**src/rtl/uart_pkg.sv**
```systemverilog
// Shared UART constants and the baud-divisor helper used by uart_baud_gen and its sub-module.
package uart_pkg;

    localparam int UART_OVERSAMPLE  = 16;
    localparam int UART_DIV_W       = 11;
    localparam int UART_FRAC_W      = 4;
    localparam int UART_DEFAULT_DIV = 163;

    // Integer clk cycles per oversample tick for a given system clock and baud rate.
    function automatic int uart_baud_div(input int clk_hz, input int baud, input int oversample);
        return clk_hz / (baud * oversample);
    endfunction

endpackage

```
**src/rtl/uart_bit_phase.sv**
```systemverilog
// Oversample phase counter with bit-centre / bit-end decode and the 50% duty bit clock.
module uart_bit_phase
    import uart_pkg::*;
#(
    parameter int OVERSAMPLE = UART_OVERSAMPLE
) (
    input  logic clk,
    input  logic rst_n,
    input  logic os_tick_i,
    input  logic clear_i,
    output logic mid_tick_o,
    output logic bit_tick_o,
    output logic bclk_o
);

    localparam int PH_W = $clog2(OVERSAMPLE);
    localparam logic [PH_W-1:0] PH_MID  = PH_W'(OVERSAMPLE / 2 - 1);
    localparam logic [PH_W-1:0] PH_LAST = PH_W'(OVERSAMPLE - 1);

    logic [PH_W-1:0] phase_q, phase_d;
    logic            bclk_q, bclk_d;

    assign mid_tick_o = os_tick_i & (phase_q == PH_MID);
    assign bit_tick_o = os_tick_i & (phase_q == PH_LAST);
    assign bclk_o     = bclk_q;

    // bclk toggles on both the centre and end strobes, giving one full period per bit.
    always_comb begin
        phase_d = phase_q;
        bclk_d  = bclk_q;
        if (clear_i) begin
            phase_d = '0;
            bclk_d  = 1'b0;
        end else if (os_tick_i) begin
            phase_d = (phase_q == PH_LAST) ? '0 : phase_q + PH_W'(1);
            if (mid_tick_o | bit_tick_o) begin
                bclk_d = ~bclk_q;
            end
        end
    end

    always_ff @(posedge clk or negedge rst_n) begin
        if (!rst_n) begin
            phase_q <= '0;
            bclk_q  <= 1'b0;
        end else begin
            phase_q <= phase_d;
            bclk_q  <= bclk_d;
        end
    end

endmodule

```
**src/rtl/uart_baud_gen.sv**
```systemverilog
// Runtime-loadable UART baud generator: oversample, bit-centre and bit-end strobes plus bclk.
// Define UART_BAUD_FRAC_EN to build the fractional divisor accumulator.
module uart_baud_gen
    import uart_pkg::*;
#(
    parameter int DIV_W       = UART_DIV_W,
    parameter int OVERSAMPLE  = UART_OVERSAMPLE,
    parameter int DEFAULT_DIV = UART_DEFAULT_DIV,
    parameter int FRAC_W      = UART_FRAC_W
) (
    input  logic              clk,
    input  logic              rst_n,
    input  logic              en,
    input  logic [DIV_W-1:0]  div,
    input  logic [FRAC_W-1:0] div_frac,
    input  logic              div_load,
    input  logic              resync,
    output logic              os_tick,
    output logic              mid_tick,
    output logic              bit_tick,
    output logic              bclk
);

    localparam logic [DIV_W:0] ONE_X = (DIV_W + 1)'(1);

    logic [DIV_W-1:0] div_q, div_d;
    logic [DIV_W-1:0] cnt_q, cnt_d;
    logic [DIV_W-1:0] eff;
    logic [DIV_W:0]   tc;
    logic             carry;
    logic             clear;

    assign clear = div_load | resync;
    assign eff   = (div_q < DIV_W'(2)) ? DIV_W'(2) : div_q;
    // One extra bit so eff-1+carry cannot wrap at the top of the divisor range.
    assign tc      = {1'b0, eff} - ONE_X + {{DIV_W{1'b0}}, carry};
    assign os_tick = en & ~clear & ({1'b0, cnt_q} == tc);

`ifdef UART_BAUD_FRAC_EN
    logic [FRAC_W-1:0] frac_q, frac_d;
    logic [FRAC_W-1:0] acc_q, acc_d;
    logic [FRAC_W:0]   acc_sum;

    assign acc_sum = {1'b0, acc_q} + {1'b0, frac_q};
    assign carry   = acc_sum[FRAC_W];

    always_comb begin
        frac_d = frac_q;
        acc_d  = acc_q;
        if (div_load) begin
            frac_d = div_frac;
            acc_d  = '0;
        end else if (resync) begin
            acc_d = '0;
        end else if (os_tick) begin
            acc_d = acc_sum[FRAC_W-1:0];
        end
    end

    always_ff @(posedge clk or negedge rst_n) begin
        if (!rst_n) begin
            frac_q <= '0;
            acc_q  <= '0;
        end else begin
            frac_q <= frac_d;
            acc_q  <= acc_d;
        end
    end
`else
    logic unused_div_frac;
    assign unused_div_frac = ^div_frac;
    assign carry           = 1'b0;
`endif

    always_comb begin
        div_d = div_q;
        cnt_d = cnt_q;
        if (div_load) begin
            div_d = div;
            cnt_d = '0;
        end else if (resync || os_tick) begin
            cnt_d = '0;
        end else if (en) begin
            cnt_d = cnt_q + DIV_W'(1);
        end
    end

    always_ff @(posedge clk or negedge rst_n) begin
        if (!rst_n) begin
            div_q <= DIV_W'(DEFAULT_DIV);
            cnt_q <= '0;
        end else begin
            div_q <= div_d;
            cnt_q <= cnt_d;
        end
    end

    uart_bit_phase #(
        .OVERSAMPLE (OVERSAMPLE)
    ) u_bit_phase (
        .clk        (clk),
        .rst_n      (rst_n),
        .os_tick_i  (os_tick),
        .clear_i    (clear),
        .mid_tick_o (mid_tick),
        .bit_tick_o (bit_tick),
        .bclk_o     (bclk)
    );

endmodule
```
**config.mk**
```make
export PLATFORM = asap7
export DESIGN_NAME = uart_baud_gen
export DESIGN_NICKNAME = d
export VERILOG_FILES = /design/src/rtl/uart_pkg.sv /design/src/rtl/uart_bit_phase.sv /design/src/rtl/uart_baud_gen.sv
export SDC_FILE = /design/constraint.sdc
export NUM_CORES = 1
export LEC_CHECK = 0
export ABC_AREA = 1
export BUFFER_PORTS_ARGS = -buffer_cell BUFx2_ASAP7_75t_R
export CAP_MARGIN = 0
export CORE_MARGIN = 0.75
export CORE_UTILIZATION = 65
export CORNER = TC
export CTS_BUF_LIST = BUFx2_ASAP7_75t_R
export DETAILED_ROUTE_END_ITERATION = 10
export PLACE_DENSITY = 0.88
export SYNTH_ARGS = -nofsm -noshare
export SYNTH_HDL_FRONTEND = slang
export SYNTH_HIERARCHICAL = 1
export SYNTH_MINIMUM_KEEP_SIZE = 0
export SYNTH_SLANG_ARGS = --single-unit
```
**constraint.sdc**
```tcl
# times in ps, capacitances in fF
create_clock -name clk -period 1090 [get_ports clk]
set_input_delay 163.5 -clock clk [delete_from_list [all_inputs] [get_ports clk]]
set_output_delay 163.5 -clock clk [all_outputs]
set_load 3 [all_outputs]
```
Word-level counts from Yosys, hierarchy flattened
Index checks and enable logic that the tools add are counted.
- add/sub/neg operators: 3
- $lt $le $gt $ge: 1
- equality and inequality tests: 3
- muxes and demuxes: 10
- bitwise operators: 8
- reduce and logical (&&, ||, !) cells: 5
- operator list (kind ; number):
    $mux 11 ; 4
    $eq 11x12->1 ; 1
    $mux 4 ; 3
    $sub 11x1->12 const B ; 1
    $add 11x1->11 const B ; 1
    $lt 11x2->1 const B ; 1
    $add 4x1->4 const B ; 1
    $and 1x1->1 ; 4
    $eq 4x3->1 const B ; 1
    $eq 4x4->1 const B ; 1
    $reduce_bool 2->1 ; 2
    $mux 1 ; 3
    $reduce_bool 3->1 ; 1
    $not 1->1 ; 2
    $or 1x1->1 ; 2
    $reduce_and 2->1 ; 1
    $logic_or 1x1->1 ; 1
- register bits after elaboration: 27
- input bits: 20
- output and inout bits: 4
- logic and storage cells: 34

Depth between registers and ports, before layout
- depth in word-level cells: 10
- mapped depth: 18
- depth with buffers taken out: 17

Cells and area by module
The synthesis kept the hierarchy.
- modules (own cells, without submodules) (module ; instances ; cells an instance ; area an instance (sq um) ; sequential area each (sq um)):
    uart_baud_gen ; 1 ; 182 ; 25.792 ; 8.340
    uart_bit_phase ; 1 ; 35 ; 4.680 ; 1.895

Least setup slack after synthesis
No wires, ideal clock.
- path kind: input-to-output
- start point: input port div_load
- end point: output port bit_tick
- data arrival time: 438.8 ps
- data required time: 926.5 ps
- path slack: 487.7 ps
- stages on the path: 15
- path buffers: 1
- cells stage by stage: BUFx2 NOR2x1 AND2x2 OAI21x1 AOI21x1 NAND2x1 NOR2x1 NAND2x1 NOR2x1 NAND2x1 NOR2x1 INVx3 NOR2x2 NAND2x2 NOR2x1
- word-level cells in the longest chain between the ends: 5
- RTL lines (what ; line ; source):
    from (decl) ; uart_baud_gen.sv:16 ; input logic div_load,
    $or 1x1->1 ; uart_baud_gen.sv:33 ; assign clear = div_load | resync;
    $not 1->1 ; uart_baud_gen.sv:37 ; assign os_tick = en & ~clear & ({1'b0, cnt_q} == tc);
    $and 1x1->1 (2 in series) ; uart_baud_gen.sv:37 ;
    via os_tick ; uart_baud_gen.sv:18 ; output logic os_tick,
    $and 1x1->1 ; uart_bit_phase.sv:24 ; assign bit_tick_o = os_tick_i & (phase_q == PH_LAST);
    to (decl) ; uart_baud_gen.sv:20 ; output logic bit_tick,
The timed path passes the listed nets, and every way through them passes these cells.

Final worst setup path
- start point: input port div_load
- end point: output port bit_tick
- word-level cells in the longest chain between the ends: 5
- RTL lines (what ; line):
    $or 1x1->1 ; uart_baud_gen.sv:33
    $not 1->1 ; uart_baud_gen.sv:37
    $and 1x1->1 (2 in series) ; uart_baud_gen.sv:37
    $and 1x1->1 ; uart_bit_phase.sv:24
Every way passes these cells.

==> out/metrics.yaml <==
routing:
  avgRoutedWirePerCell_um: 1.31
  drc: 0
  antenna_left: 0
  first_pass_iters: 4
  vias_per_cell: 5.68
  initialDrtViolationCount: 9
  vias: 1743
  drt_wl_total_um: 402
  wl_m3_um: 210
  m2Wirelength_um: 156
  m4_length_um: 26
clock_tree:
  path_clk_slew_ps: 44
  cts_tree: "built"
  clk_latency_ps: 51
  cts.sinks: 27
  ctsResizeCount: 0
  h-tree-depth: 1
  hold_buffers: 0
  root_buffer: "BUFx2"
  clk_path_buf_depth: 2
  postCtsSetupBuffers: 0
  numCtsBuffers: 3
timing:
  hold_viol: 0
  slew_violations: 0
  worst_pin_slew_ps: 203
  fin_tns_setup_ps: 0
  max_freq_ghz: 1.47
  min_period_ps: 680
  setup_viol: 0
  final.period_utilization_pct: 62.4
  max-slew-margin-rel_pct: 36.6
  fin_skew_ps: 5.13
  rsz0062_at_grt: "no"
place:
  dpl.hpwl_um: 338
  io_buffers: 19
  placed_cell_area_um2: 33.4
  place_congestion: 0.509
power:
  p_leak_nw: 21.2
  swShare_pct: 40.5
  p_int_w: 0.0000309
  combPwrFrac_pct: 31.6
  p_per_area_nw_per_um2: 1540
  clkPwrFrac_pct: 23.6
  switching_power_w: 0.0000210
  power_frac_seq_pct: 44.8
  ir_drop_v: 0.000495
global_routing:
  grt_overflow: 0
  grt_max_degree: 28
  grt_pass1_wl_um: 717
  grtUsageTotal_pct: 8.16
  grt_pass1_vias: 1727
worst_setup_path:
  path_max_fanout: 23
  cp-start-kind: "primary input"
  cp_data_required_time_ps: 927
  cp.arrival_ps: 516
  worstSetupPathType: "primary input to output port"
  end_kind: "output port"
final_layout:
  final_nets: 278
  mostFrequentLayoutCell: "NOR2x1"
  diodes: 0
  register_area_um2: 10.2
  syn_to_final_growth_pct: 10.7
  multi_input_area_um2: 18.1
  fillers: 243
  design_area_um2: 33.7
  most-common-layout-cells: "31 x NOR2x1, 27 x NAND2x1, 27 x DFFASRHQNx1, 27 x TIEHIx1, 23 x BUFx2"
  drive_above_1_share_pct: 29.6
logic_synthesis:
  yosysWarningCount: 33
  synth_area_per_cell_um2: 0.140
  synth_seq_cells: 27
  ys_seq_area_share_pct: 33.6
  postSynthCellCount: 217
  syn_area_um2: 30.5
  ys_types: 29
floorplanning:
  die_w_um: 8.35
  io_pins: 24
  start_util_pct: 66.3
  core_region_area_um2: 45.9
  die_y_um: 8.35
  die_area_um2: 69.7
  rows: 25
worst_hold_path:
  hp-class: "flip-flop to flip-flop"
status:
  status: "finished clean"
job:
  drv_cap: 0
-- area by class of cell --
type | count | share of cell area, %
Inverter | 24 | 3.33
Clock buffer | 4 | 0.864
Timing Repair Buffer | 19 | 4.11
Multi-Input combinational cell | 156 | 53.5
Tie cell | 27 | 3.50
Tap cell | 50 | 4.32
Sequential cell | 27 | 30.3
-- Yosys cell counts --
library cell	count	area, um^2
XOR2x1	3	0.525
NAND2x2	3	0.437
DFFASRHQNx1	27	10.2
XOR2x2	10	1.60
NAND2x1	27	2.36
AND3x1	3	0.262
OR3x1	4	0.350
NAND3x1	3	0.481
NAND3x2	4	1.17
XNOR2x2	6	0.962
AND5x2	1	0.292
OAI21x1	7	0.816
BUFx4f	1	0.117
INVx1	21	0.919
BUFx12f	1	0.262
TIEHIx1	2	0.0875
NOR2x2	16	2.33
NOR2x1	31	2.71
OR4x1	1	0.102
AO21x1	15	1.31
AND2x2	8	0.700
INVx2	1	0.0583
AOI21x1	10	1.17
AND4x1	1	0.102
INVx3	2	0.146
AOI211x1	1	0.175
BUFx2	4	0.292
BUFx6f	2	0.292
OA21x2	2	0.204
-- path summary, 6_finish.rpt --
path | from | endpoint | slack [ps] | depth (start not counted)
setup / recovery | div_load | bit_tick | 410 | 16
hold / removal | u_bit_phase/phase_q[3]$_DFFE_PN0P_ | u_bit_phase/phase_q[3]$_DFFE_PN0P_ | 78 | 2
setup reg to reg | div_q[2]$_DFFE_PN0P_ | u_bit_phase/bclk_o$_DFFE_PN0P_ | 634 | 16
hold reg to reg | u_bit_phase/phase_q[3]$_DFFE_PN0P_ | u_bit_phase/phase_q[3]$_DFFE_PN0P_ | 78 | 2
max in group asynchronous | rst_n | div_q[7]$_DFFE_PN1P_ | 903 | 1
min in group asynchronous | rst_n | cnt_q[2]$_DFFE_PN0P_ | 122 | 1
-- power groups by stage --
| stage | clock (W) | sequential [W] | combinational [W] |
|---|---|---|---|
| finish | 0.0000123 | 0.0000233 | 0.0000164 |
| global route | 0.0000135 | 0.0000234 | 0.0000173 |
| CTS | 0.0000124 | 0.0000233 | 0.0000165 |
| detailed placement | 0 | 0.0000240 | 0.0000165 |
| global placement | 0 | 0.0000240 | 0.0000162 |
| floorplan | 0 | 0.0000227 | 0.0000163 |
-- per-layer routing --
layer  up-vias  share of wire [%]  track usage [%]
M6           0                  0                0
M7           -                  0                0
M5           0                2.2             1.91
M1         717                  -                -
M4          12                6.5             1.64
M3          70                 52             16.9
M2         944                 39             19.2
-- state kept, by name, indices dropped and copies added, names as in the netlist --
register	count
u_bit_phase/phase_q	4
u_bit_phase/bclk_o	1
cnt_q	11
div_q	11
-- stage by stage --
step	power [W]	setup slack [ps]	utilization [%]	hold WS, ps	cells
after floorplan	0.0000390	488	-	77.2	242
after global placement	0.0000402	413	72.8	79.5	303
after detailed placement	0.0000405	410	72.8	80.0	303
after CTS	0.0000522	410	73.5	77.4	307
after global routing	0.0000543	390	73.5	81.3	307
final	0.0000520	410	73.5	77.8	307
-- cell families (layout without fill, tap and decap cells) --
family	count (synthesis)	count (layout)	share of synthesized area, %
buffers and inverters	32	47	6.84
AO/OA/AOI/OAI	35	35	12.1
other	2	27	0.287
flip-flops	27	27	33.6
AND/OR/NAND/NOR	102	102	37.1
XOR/XNOR	19	19	10.1
-- worst max-delay path, stage by stage --
cell     delay [ps]
BUFx2            52
NOR2x1           46
AND2x2           33
OAI21x1           9
AOI21x1          14
NAND2x1          16
NOR2x1           12
NAND2x1          14
NOR2x1           12
NAND2x1          18
NOR2x1           31
INVx3            19
NOR2x2           16
NAND2x2          19
NOR2x1           12
BUFx2            26
Power figures use the tool's default switching activity.
